**config.mk**
```make
export PLATFORM = ihp-sg13g2
export DESIGN_NAME = tt_dco
export DESIGN_NICKNAME = d
export VERILOG_FILES = /design/src/rtl/tt_dco.sv
export SDC_FILE = /design/constraint.sdc
export NUM_CORES = 1
export LEC_CHECK = 0
export BUFFER_PORTS_ARGS = -buffer_cell sg13g2_buf_2
export CAP_MARGIN = 20
export CELL_PAD_IN_SITES_DETAIL_PLACEMENT = 0
export CELL_PAD_IN_SITES_GLOBAL_PLACEMENT = 1
export CORE_ASPECT_RATIO = 1.75
export CORE_MARGIN = 20
export CORE_UTILIZATION = 45
export CTS_CLUSTER_DIAMETER = 100
export DETAILED_ROUTE_END_ITERATION = 16
export HOLD_SLACK_MARGIN = 0.12
export PLACE_DENSITY_LB_ADDON = 0.1
export SLEW_MARGIN = 20
export SYNTH_ARGS = -nofsm -noshare
export SYNTH_HDL_FRONTEND = slang
export SYNTH_SLANG_ARGS = --single-unit
```
**constraint.sdc**
```tcl
create_clock -name i_clk_gen -period 1.8 [get_ports i_clk_gen]
set_input_delay 0.27 -clock i_clk_gen [delete_from_list [all_inputs] [get_ports i_clk_gen]]
set_output_delay 0.27 -clock i_clk_gen [all_outputs]
set_load 0.005 [all_outputs]
```
**src/rtl/tt_dco.sv**
```systemverilog
// Digital phase-accumulator DCO: saturated FCW register, modulo accumulator, DCO-edge divider, scan path.
// Latency: i_ctrl to o_fcw 1 cycle; o_dco_clk is the accumulator MSB directly. No backpressure.
module tt_dco #(
   parameter int          ACC_W      = 24,
   parameter int unsigned FCW_BASE   = 24'h100000,
   parameter int          KDCO_SHIFT = 4,
   parameter int          DIV_N      = 8
) (
   input  logic             i_clk_gen,
   input  logic             i_rst,
   input  logic [15:0]      i_ctrl,
   input  logic             i_enable,
   input  logic             i_scan_en,
   input  logic             i_scan_in,
   output logic             o_dco_clk,
   output logic [ACC_W-1:0] o_fcw,
   output logic             o_fb_pulse,
   output logic             o_scan_out
);

   localparam int                CNT_W      = $clog2(DIV_N);
   localparam logic [31:0]       FCW_BASE_V = 32'(FCW_BASE);
   localparam logic signed [31:0] FCW_MAX   = (32'sd1 <<< (ACC_W-1)) - 32'sd1;
   localparam logic [CNT_W-1:0]  CNT_LAST   = CNT_W'(DIV_N-1);

   logic signed [31:0] w_ctrl_ext;
   logic signed [31:0] w_sum;
   logic [ACC_W-1:0]   w_fcw_sat;
   logic               w_rise;
   logic               w_last;

   logic [ACC_W-1:0]   r_acc;
   logic [ACC_W-1:0]   r_fcw;
   logic [CNT_W-1:0]   r_div_cnt;
   logic               r_msb_prev;
   logic               r_fb_pulse;

   assign w_ctrl_ext = {{16{i_ctrl[15]}}, i_ctrl};
   assign w_sum      = $signed(FCW_BASE_V) + (w_ctrl_ext <<< KDCO_SHIFT);

   // Clamp to [1, 2^(ACC_W-1)-1] so the DCO never stalls and never exceeds Nyquist.
   always_comb begin
      w_fcw_sat = w_sum[ACC_W-1:0];
      if (w_sum < 32'sd1) begin
         w_fcw_sat = ACC_W'(1);
      end else if (w_sum > FCW_MAX) begin
         w_fcw_sat = FCW_MAX[ACC_W-1:0];
      end
   end

   assign w_rise = r_acc[ACC_W-1] & ~r_msb_prev;
   assign w_last = (r_div_cnt == CNT_LAST);

   always_ff @(posedge i_clk_gen or posedge i_rst) begin
      if (i_rst) begin
         r_fcw <= FCW_BASE_V[ACC_W-1:0];
      end else begin
         r_fcw <= w_fcw_sat;
      end
   end

   always_ff @(posedge i_clk_gen or posedge i_rst) begin
      if (i_rst) begin
         r_acc      <= '0;
         r_div_cnt  <= '0;
         r_msb_prev <= 1'b0;
         r_fb_pulse <= 1'b0;
      end else if (i_scan_en) begin
         // Tracking the MSB while shifting keeps scan exit from looking like a DCO edge.
         r_acc      <= {r_acc[ACC_W-2:0], i_scan_in};
         r_msb_prev <= r_acc[ACC_W-1];
         r_fb_pulse <= 1'b0;
      end else if (i_enable) begin
         r_acc      <= r_acc + r_fcw;
         r_msb_prev <= r_acc[ACC_W-1];
         r_fb_pulse <= w_rise & w_last;
         if (w_rise) begin
            r_div_cnt <= w_last ? '0 : r_div_cnt + CNT_W'(1);
         end
      end else begin
         r_fb_pulse <= 1'b0;
      end
   end

   assign o_dco_clk  = r_acc[ACC_W-1];
   assign o_scan_out = r_acc[ACC_W-1];
   assign o_fcw      = r_fcw;
   assign o_fb_pulse = r_fb_pulse;

endmodule

```
# Word-level counts from Yosys, hierarchy flattened
# Index checks and enable logic that the tools add are counted.
# totals
output_inout_bits,27
elab_cells,26
register_bits,53
# classes
n_reduce_logical,2
bitwise,4
order_cmp,2
n_addsub,3
mux,9
n_eq_ne,1
# op_table
cell,count
2-to-1 mux 24 bit,4
adder 24 bit,1
> comparator 23 x 24 -> 1 bit (second input constant),1
adder 22 x 20 -> 23 bit (first input constant),1
< comparator 23 x 2 -> 1 bit (second input constant),1
2-to-1 mux 1 bit,4
adder 3 x 1 -> 3 bit (second input constant),1
equality test 3 bit (second input constant),1
2-to-1 mux 3 bit,1
AND reduction 3 bit,1
bitwise AND 1 bit,2
inverter 1 bit,2
nonzero test 2 bit,1

# Longest topological paths before layout
# Gate-level depths: netlist (run 1).
# depth
ltp_word,5
mapped_depth,10

# Least setup slack after synthesis (run 1)
# No wires, ideal clock.
# synth_path
kind,flip-flop to flip-flop
from,reg r_acc[8]
to,reg r_acc[23]
required_time_ns,1.665
path_buffers,0
setup_ns,0.135
t_arrival_ns,1.348
period_less_slack_ns,1.483
path_stages_with_launch,10
slack_ns,0.317
path_cell_list,dfrbpq_1 o21ai_1 a221oi_1 or4_1 and2_1 a221oi_1 a21o_2 a21o_2 a21oi_2 nor4_2
# synth_between
elab_chain_cells,3
# synth_lines
item,line,source
from (decl),32,logic [ACC_W-1:0] r_acc;
from (signal assigned),70,"r_acc <= {r_acc[ACC_W-2:0], i_scan_in};"
from (signal assigned),74,r_acc <= r_acc + r_fcw;
adder 24 bit,74,
2-to-1 mux 24 bit,73,end else if (i_enable) begin
2-to-1 mux 24 bit,68,end else if (i_scan_en) begin
# Every way passes these cells. The select of a mux whose other input is x is not followed.
# A chain may end at the register's enable or synchronous reset.

# Worst setup path after layout (run 1)
# layout_path
from,reg r_acc[8]
to,reg r_acc[22]
# Same word-level chain as after synthesis.

==> run summary, run 1 <==
Status: completed
Row count: 37
Drt drc: 0
Share of layout cells above drive strength 1: 0.143
Cell Area, Placed: 5640 um^2
Worst-path fanout max: 7
Synth top area share: 0.430
Max H-tree Level: 3
Sequential-to-total area share from yosys stat: 0.430
Hold WS: 0.180 ns
Antenna Cells: 0
Max VDD drop: 5410 uV
Metal4 wire len: 506 um
Cell count after synthesis: 350
Metal2 WL: 6.51 mm
Area occupied by multi-input gates: 2710 um^2
#FFs+latches synth: 46
Final min period: 1.69 ns
CP top delay family: compound AO/OA/AOI/OAI gates
F_max: 591 MHz
Worst-Skew Late Latency: 0.18 ns
Drt via density: 6.31
Mapped cell area: 5240 um^2
CP dominant cell by count: a221oi_1
Antenna-violating nets left: 0
Routed Metal3 length: 3.76 mm
Skew final: 0.00381 ns
Worst path depth: 9
Crit-path slowest cell: or4_1
Average routed wire per standard cell: 26.1 um
Synth warn: 1
R2R Path Start: r_acc[8]
Final hold violations: 0
Syn_area_per_cell: 15.0 um^2
I/O pin count: 48
Antenna violations before repair: 0
Tap Cells: 0
Final core occ: 0.519
Worst relative slew slack: 0.874
CTS sink cnt: 46
Final setup vio count: 0
TritonCTS Buffers: 9
Pwr Total: 3840 uW
Clock-pin slew on the worst setup and hold paths: 0.03 ns
Core area: 11300 um^2
Tot GR Track Use: 0.0697
# fillers: 678
Hold Path Class: in -> reg
Max-fanout violation count: 0
Post-route cell area: 5890 um^2
HPWL after detailed placement: 8.54 mm
Root Buffer: buf_8
Worst Hold Path Cells: 1
Die area: 22200 um^2
Starting Density: 0.462
Lkg Pwr: 0.365 uW
Delay of the slowest cell on the worst path: 0.29 ns
Pwr dens: 653 nW/um^2
Die W: 122 um
RSZ-0062 raised after global routing: false
Layout area overhead: 12.5%
CTS tree: done
Pin count of the biggest net entering global routing: 9
Final TNS setup: 0 ns
Vias in the first global route: 2537
CP endpoint: r_acc[22]
Final worst path period share: 0.940
Cells taking the most area after synthesis: dfrbpq_1, nand2_1, xnor2_1, o21ai_1, nand3_1
R2r setup slk: 0.11 ns
Critical setup path kind: reg -> reg
Total grt overflow: 0
# port buffers: 40
R2R Path End: r_acc[22]
Layout net count: 434
Crit path DAT: 1.72 ns
DRT Pass-1 Iters: 4
CP Data Required Time: 1.83 ns
Hold path start: i_ctrl[3]
Slew Viols, Final: 0
Crit. End Element: flop
Max_cap viols: 0
Final wirelength: 10.8 mm
Hold Buf Count CTS: 0
Tightest Pin Transition: 0.315 ns
Placer Congestion: 0.493
CP Launch Point: r_acc[8]
Cells along the critical path: o21ai_1 > a221oi_1 > or4_1 > and2_1 > a221oi_1 > a21o_2 > a21o_2 > a21oi_2 > a221oi_1
Die height: 183 um
Worst-case clock buffer depth: 2
Iteration-0 DRC Markers: 206
Via count: 2607
FF+latch area: 2250 um^2
First-pass GRT wire length: 16.8 mm
CP Launch Type: flop
Reg2Reg Depth: 9
Cell taking the most area after synthesis: dfrbpq_1
Synth cell types: 33
Buf/Inv on CP: 0
==> per-stage QoR <==
stage | worst slack, ns | instances
2_1_floorplan | 0.317 | 356
3_3_place_gp | 0.149 | 399
3_5_place_dp | 0.0986 | 399
4_1_cts | 0.0895 | 410
5_1_grt | 0.00413 | 413
6_report | 0.109 | 413
==> registers in the layout (all words and copies together) (netlist names) <==
| name | count |
|---|---|
| o_fcw | 17 |
| r_acc | 24 |
| r_msb_prev | 1 |
| o_fb_pulse | 1 |
| r_div_cnt | 3 |
==> layout by cell type, fill, tap and decap left out, drive strengths merged, types with 12 or more instances in the layout <==
master	count
a21oi	23
a22oi	12
and2	13
buf	76
dfrbpq	46
inv	19
nand2	44
nand3	21
nand4	13
nor2	24
o21ai	25
xnor2	16
==> metal layers <==
layer,part of all wire,track usage
Metal5,0,0
Metal4,0.047,0
Metal3,0.35,0.0897
Metal2,0.60,0.200
==> synth_stat cells <==
cell	n
dfrbpq_1	46
nand2_1	44
o21ai_1	25
nor2_1	24
nand3_1	21
a21oi_1	20
buf_1	17
inv_1	17
xnor2_1	16
and2_1	13
nand4_1	13
a22oi_1	12
nor3_1	9
mux2_1	8
nand3b_1	7
nor2b_1	7
a21o_1	6
xor2_1	6
a221oi_1	5
and3_1	5
or4_1	5
nand2b_1	4
or2_1	4
a21oi_2	3
a21o_2	2
buf_2	2
nor4_1	2
nor4_2	2
and3_2	1
and4_1	1
buf_4	1
buf_8	1
tielo	1
==> power breakdown <==
group	internal [uW]	switching [uW]
logic	576	652
registers	1740	247
clock network	370	255
total	2690	1150
==> cell type report <==
class                      count  area share
timing repair buffer          67      0.0952
clock buffer                   9      0.0360
inverter                      17      0.0157
sequential                    46       0.383
tie                            7     0.00863
multi-input combinational    265       0.460
clock inverter                 2     0.00185
==> how the worst min path moves through the flow <==
stage and endpoint:
2_1_floorplan o_fb_pulse, 3_3_place_gp r_div_cnt[2], 3_5_place_dp o_fb_pulse, 4_1_cts o_fcw[6], 5_1_grt o_fcw[6], 6_report o_fcw[7]
==> repair_timing <==
action | 4_1_cts | 5_1_grt
endpoints found under the hold margin | 0 | 0
gates resized for setup | 0 | 1
setup endpoints to repair | 0 | 3
setup buffers | 0 | 3
==> cell families after synthesis <==
group           after synthesis  share of synthesized area
buf+inv                      38                     0.0520
other cells                   1                    0.00139
mux                           8                     0.0277
compound gates               73                      0.145
xor+xnor                     22                     0.0610
simple gates                162                      0.282
flops                        46                      0.430
==> worst reg2reg max path: cells and delay by family, from the launching register on <==
family | cells | stage delay (ns)
AOI/OAI and AO/OA | 7 | 0.92
DFF | 1 | 0.23
and+or+nand+nor | 2 | 0.41
No activity file was read; power rests on OpenSTA's default activity.
==> inputs of run 2 (changes only) <==
Settings changed: ABC_AREA set to 1, CORE_UTILIZATION 45 to 44.
==> run 2 against run 1 <==
Against the previous run: combinational power decreased by 30%; largest cell class is now flip-flops and latches; maximum frequency grew 0.30%; power is 19% lower; non-clock buffer count up 18.
==> run summary, run 2 <==
Placer Congestion: 0.501 (+1.6%)
Part of the power in registers: 0.593 (+0.075)
Commonest non-fill, non-tap cell in the layout: nand2_1
Skew final: 0.00494 ns (+0.00114 ns)
Cell taking the most area after synthesis: dfrbpq_1
Final worst slack: 0.114 ns (+0.00513 ns)
Tightest Pin Transition: 0.349 ns (+0.0338 ns)
Vias in the first global route: 1961 (-23%)
Max-fanout violation count: 0 (unchanged)
Area occupied by multi-input gates: 1800 um^2 (-33%)
HPWL after detailed placement: 6.00 mm (-30%)
Max VDD drop: 5690 uV (+5.2%)
Delay of the slowest cell on the worst path: 0.22 ns (-0.07 ns)
CTS sink cnt: 46 (unchanged)
CTS tree: done
CP Data Required Time: 1.91 ns (+0.08 ns)
Die height: 171 um (-6.4%)
Cells along the critical path: xor2_1 > nand2_2 > nand2_2 > nand2_2 > nand2_2 > nand2_2 > nand2_2 > nand3_1 > nand2_2 > nand3_1 > nand2_2 > nand2_2 > nand2_2 > nand2_2 > nand2_2 > nand2_2 > nand2_2 > nand2_2 > nand3_1 > nand3_1 > nand2_1
Crit path DAT: 1.80 ns (+0.08 ns)
Most frequent cells in the layout: nand2_1, dfrbpq_1, buf_2
Switching portion of total power: 0.268 (-0.0318)
Starting Density: 0.465 (+0.00317)
Worst-case clock buffer depth: 2 (unchanged)
Crit. End Element: flop
Pwr dens: 597 nW/um^2 (-8.6%)
Antenna violations before repair: 0 (unchanged)
Core area: 9280 um^2 (-18%)
Clock-pin slew on the worst setup and hold paths: 0.04 ns (about the same)
I/O pin count: 48 (unchanged)
Final TNS setup: 0 ns (unchanged)
Worst-path fanout max: 4 (-3)
Iteration-0 DRC Markers: 79 (-62%)
Synth warn: 1 (unchanged)
Mapped cell area: 4310 um^2 (-18%)
Drt via density: 5.45 (-14%)
Max reg flops: 24 (unchanged)
CP top delay family: simple AND/OR/NAND/NOR gates
Via count: 1983 (-24%)
FF+latch area: 2260 um^2 (+0.32%)
Share of layout cells above drive strength 1: 0.220 (+0.0769)
Synth cell count leaders: dfrbpq_1, nand2_1, inv_1, nand2_2, nor2_1
Clock network power share: 0.132 (-0.031)
Final setup vio count: 0 (unchanged)
Switching component of the power: 840 uW (-27%)
Final min period: 1.69 ns (-0.00513 ns)
Syn_area_per_cell: 15.6 um^2 (+4.4%)
Synth top area share: 0.523 (+0.0922)
Int Pwr: 2290 uW (-15%)
Cell count after synthesis: 276 (-21%)
Pin count of the biggest net entering global routing: 9 (unchanged)
Cells taking the most area after synthesis: dfrbpq_1, nand2_1, nand2_2, a22oi_1, o21ai_1
Root Buffer: buf_4
Sequential-to-total area share from yosys stat: 0.523 (+0.0922)
CP dominant cell by count: nand2_2
Antenna Cells: 0 (unchanged)
Largest reg by FF count: r_acc
Total grt overflow: 0 (unchanged)
Max H-tree Level: 3 (unchanged)
Final worst path period share: 0.937 (-0.00285)
Critical setup path kind: reg -> reg
Die area: 19600 um^2 (-12%)
Lkg Pwr: 0.282 uW (-23%)
Hold Path Class: in -> reg
Layout area overhead: 21.6%
TritonCTS Buffers: 9 (unchanged)
Crit-path slowest cell: dfrbpq_1
Tap Cells: 0 (unchanged)
First-pass GRT wire length: 12.3 mm (-27%)
Status: completed
Slew Viols, Final: 0 (unchanged)
Final hold violations: 0 (unchanged)
Antenna-violating nets left: 0 (unchanged)
Tot GR Track Use: 0.0583 (-0.0114)
CP Launch Type: flop
Main synth FF type: dfrbpq_1
Die W: 115 um (-5.5%)
Layout net count: 385 (-11%)
Non-Filler Instances: 364 (-12%)
F_max: 593 MHz (+0.30%)
Max_cap viols: 0 (unchanged)
# fillers: 527 (-22%)
Worst relative slew slack: 0.861 (-0.0135)
Placed cell count: 325 (-19%)
Place WS: 0.0367 ns (-0.0619 ns)
Combinational Power Share: 0.275 (-0.044)
Average routed wire per standard cell: 21.9 um (-16%)
# port buffers: 40 (unchanged)
Buf/Inv on CP: 0 (unchanged)
Drt drc: 0 (unchanged)
Row count: 33 (-11%)
DRT Pass-1 Iters: 4 (unchanged)
#FFs+latches synth: 46 (unchanged)
Final wirelength: 7.96 mm (-26%)
Worst-Skew Late Latency: 0.23 ns (+0.05 ns)
RSZ-0062 raised after global routing: true
Synth cell types: 22 (-33%)
-- run 2: changes by cell type after synthesis, moves of 6 or more --
| cell | delta |
|---|---|
| xnor2_1 | -8 |
| nor3_1 | -8 |
| a22oi_1 | +6 |
| inv_1 | +10 |
| a21o_1 | -6 |
| nand4_1 | -12 |
| nand2_2 | +21 |
| and2_1 | -13 |
| a21oi_1 | -13 |
| nand3b_1 | -7 |
| nand3_1 | -9 |
-- run 2: layout make-up --
type	instances	area share
inverters	28	0.0294
multi-input cells	187	0.344
repair buffers	85	0.159
tie cells	7	0.00969
clock inverters	2	0.00208
clock buffers	9	0.0249
flip-flops and latches	46	0.431
-- run 2: timing repair --
item / in CTS / in global routing
hold endpoints to repair: 17 / 0
setup endpoints to repair: 0 / 6
setup buffers: 0 / 12
hold buffers: 16 / 0
gates resized for setup: 0 / 6
-- run 2: cell families after synthesis --
| kind of cell | synth area share |
|---|---|
| AO/OA/AOI/OAI | 0.102 |
| other | 0.00168 |
| buffers and inverters | 0.0593 |
| multiplexers | 0.0168 |
| flip-flops | 0.523 |
| XOR/XNOR | 0.0640 |
| AND/OR/NAND/NOR | 0.234 |
-- run 2: worst paths after layout --
| path | cells past startpoint | slack [ns] | endpoint | start |
|---|---|---|---|---|
| min in group asynchronous | 2 | 0.32 | r_acc[16] | i_rst |
| worst min register to register | 1 | 0.28 | r_div_cnt[1] | r_div_cnt[1] |
| worst min-delay path | 2 | 0.23 | r_acc[0] | i_scan_in |
| worst max register to register | 21 | 0.11 | r_acc[21] | r_acc[6] |
| max in group asynchronous | 4 | 0.89 | r_acc[0] | i_rst |
| worst max-delay path | 21 | 0.11 | r_acc[21] | r_acc[6] |
-- run 2: routing by layer --
layer	global-route usage	wire, um	up-vias
Metal1	-	-	1091
Metal3	0.0777	2980	10
Metal2	0.165	4950	882
Metal4	0	25	0
Metal5	0	0	-
-- run 2: power groups by stage --
stage | clock (uW) | combinational [uW] | sequential, uW
after floorplan | 0 | 655 | 1820
after global placement | 0 | 800 | 1870
after detailed placement | 0 | 802 | 1870
after CTS | 429 | 827 | 1860
after global routing | 465 | 964 | 1880
final | 414 | 861 | 1850
-- run 2: stage by stage --
| stage | area (um^2) | utilization | total power, uW | hold WS, ns |
|---|---|---|---|---|
| after floorplan | 4360 | - | 2480 | 0.256 |
| after global placement | 4740 | 0.511 | 2670 | 0.269 |
| after detailed placement | 4740 | 0.511 | 2670 | 0.267 |
| after CTS | 5140 | 0.554 | 3110 | 0.213 |
| after global routing | 5250 | 0.565 | 3310 | 0.209 |
| final | 5250 | 0.565 | 3130 | 0.229 |
==> inputs of run 3 (changes only) <==
Settings changed: SETUP_SLACK_MARGIN set to 0.4.
==> run 3 against run 2 <==
Against the previous run: the flow now finishes with violations (setup timing); flip-flop and latch count unchanged; setup slack got worse by 0.17 ns; sequential power hardly changed; critical path type unchanged; critical endpoint is now r_acc[6].
==> run summary, run 3 (same netlist as run 2, synthesis figures left out) <==
Status: finished with violations
Failing checks: setup timing
Die area: 19600 um^2 (unchanged)
RSZ-0062 raised after global routing: true
Crit path DAT: 1.96 ns (+0.16 ns)
Layout net count: 447 (+16%)
# port buffers: 40 (unchanged)
Root Buffer: buf_4
Pwr dens: 595 nW/um^2 (-0.30%)
Hold Path Class: in -> reg
Drt via density: 5.29 (-2.9%)
Skew final: 0.00842 ns (+0.00348 ns)
Pwr Total: 3440 uW (+10%)
Antenna-violating nets left: 0 (unchanged)
Routed Metal3 length: 3.09 mm (+3.9%)
Max reg flops: 24 (unchanged)
I/O pin count: 48 (unchanged)
Final worst path period share: 1.03 (+0.0936)
Antenna violations before repair: 0 (unchanged)
F_max: 539 MHz (-9.1%)
Die height: 171 um (unchanged)
Max-fanout violation count: 0 (unchanged)
Crit. End Element: flop
Metal4 wire len: 723 um (+2800%)
CP Launch Type: flop
DRT Pass-1 Iters: 4 (unchanged)
Non-Filler Instances: 431 (+18%)
Worst relative slew slack: 0.880 (+0.0190)
CTS sink cnt: 46 (unchanged)
Max H-tree Level: 3 (unchanged)
Final setup vio count: 2 (+2)
Worst-Skew Late Latency: 0.23 ns (about the same)
Average routed wire per standard cell: 22.0 um (+0.52%)
Max VDD drop: 5150 uV (-9.4%)
Final worst slack: -0.0548 ns (-0.169 ns)
Metal2 WL: 5.65 mm (+14%)
Core area: 9280 um^2 (unchanged)
Vias in the first global route: 2225 (+13%)
Reg2Reg Depth: 21 (unchanged)
Layout area overhead: 34.2%
Final min period: 1.85 ns (+0.169 ns)
Row count: 33 (unchanged)
Share of layout cells above drive strength 1: 0.232 (+0.0122)
TritonCTS Buffers: 9 (unchanged)
Placer Congestion: 0.497 (-0.76%)
Placed cell count: 324 (-0.31%)
Lkg Pwr: 0.254 uW (-9.9%)
Die W: 115 um (unchanged)
Via count: 2279 (+15%)
Slew Viols, Final: 0 (unchanged)
Tot GR Track Use: 0.0694 (+0.0111)
Worst Hold Path Cells: 2 (unchanged)
Tightest Pin Transition: 0.301 ns (-0.0477 ns)
HPWL after detailed placement: 6.13 mm (+2.2%)
Critical setup path kind: reg -> reg
CP Data Required Time: 1.91 ns (about the same)
Most frequent cells in the layout: buf_1, buf_2, nand2_1, dfrbpq_1, inv_1
Pin count of the biggest net entering global routing: 9 (unchanged)
Starting Density: 0.465 (unchanged)
# fillers: 492 (-6.6%)
Worst-path fanout max: 4 (unchanged)
Drt drc: 0 (unchanged)
Max_cap viols: 0 (unchanged)
Antenna Cells: 0 (unchanged)
Commonest non-fill, non-tap cell in the layout: buf_1
Final hold violations: 0 (unchanged)
Iteration-0 DRC Markers: 126 (+59%)
Largest reg by FF count: r_acc
Clock-pin slew on the worst setup and hold paths: 0.05 ns (about the same)
Tap Cells: 0 (unchanged)
Final wirelength: 9.47 mm (+19%)
First-pass GRT wire length: 14.5 mm (+18%)
Worst-case clock buffer depth: 2 (unchanged)
Total grt overflow: 0 (unchanged)
CTS tree: done
[run 3: cell types whose count changed in the layout (fill, tap and decap cells not counted), sizes merged]
cell  delta
buf     +67
[run 3: layout make-up]
class                      count  area (um^2)  share of cell area
clock inverter                 2         10.9             0.00188
tie                            7         50.8             0.00878
timing repair buffer         147         1300               0.225
clock buffer                  14          167              0.0288
sequential                    46         2260               0.391
multi-input combinational    187         1840               0.318
inverter                      28          154              0.0266
[run 3: worst max-delay path: stages (launching register included)]
cell      delay (ns)
dfrbpq_2        0.21
nor2_2          0.07
o21ai_1         0.10
nand2_2         0.05
buf_1           0.07
buf_1           0.08
buf_1           0.07
buf_1           0.06
buf_1           0.07
buf_1           0.07
buf_1           0.07
buf_1           0.07
buf_1           0.07
buf_2           0.07
buf_2           0.07
buf_1           0.07
buf_1           0.07
buf_1           0.07
buf_1           0.07
buf_1           0.08
nand2_1         0.06
o21ai_1         0.11
[run 3: final timing paths]
path / startpoint / to / slack, ns
worst max-delay path: r_acc[5] / r_acc[6] / -0.05
min in group asynchronous: i_rst / o_fcw[17] / 0.35
max in group asynchronous: i_rst / o_fcw[10] / 0.99
worst min-delay path: i_scan_in / r_acc[0] / 0.24
worst min register to register: r_div_cnt[1] / r_div_cnt[1] / 0.28
worst max register to register: r_acc[5] / r_acc[6] / -0.05
[run 3: what timing repair did]
| action | 4_1_cts | 5_1_grt |
|---|---|---|
| gates resized for setup | 8 | 13 |
| setup endpoints to repair | 10 | 14 |
| cloned | 0 | 0 |
| pin swaps | 5 | 5 |
| setup buffers | 68 | 7 |
| hold endpoints to repair | 17 | 0 |
| hold buffers | 16 | 0 |
[run 3: metal layers]
metal,part of all wire,global-route usage,up-vias
Metal1,-,-,1216
Metal2,0.60,0.197,969
Metal3,0.33,0.0870,94
Metal4,0.076,0.00553,0
Metal5,0,0,-
[run 3: power breakdown]
| part | switching (uW) | internal [uW] | total [uW] |
|---|---|---|---|
| clock | 245 | 219 | 464 |
| combinational | 567 | 556 | 1120 |
| sequential | 152 | 1700 | 1860 |
[run 3: metrics by stage]
step,TNS [ns],hold WS [ns],worst slack [ns],instance area (um^2),utilization
3_3_place_gp,0,0.267,0.168,4750,0.511
4_1_cts,0,0.233,0.193,5710,0.615
5_1_grt,-0.937,0.210,-0.172,5790,0.624
6_report,-0.0574,0.239,-0.0548,5790,0.624
3_5_place_dp,0,0.272,0.123,4750,0.511
2_1_floorplan,0,0.256,0.273,4370,-
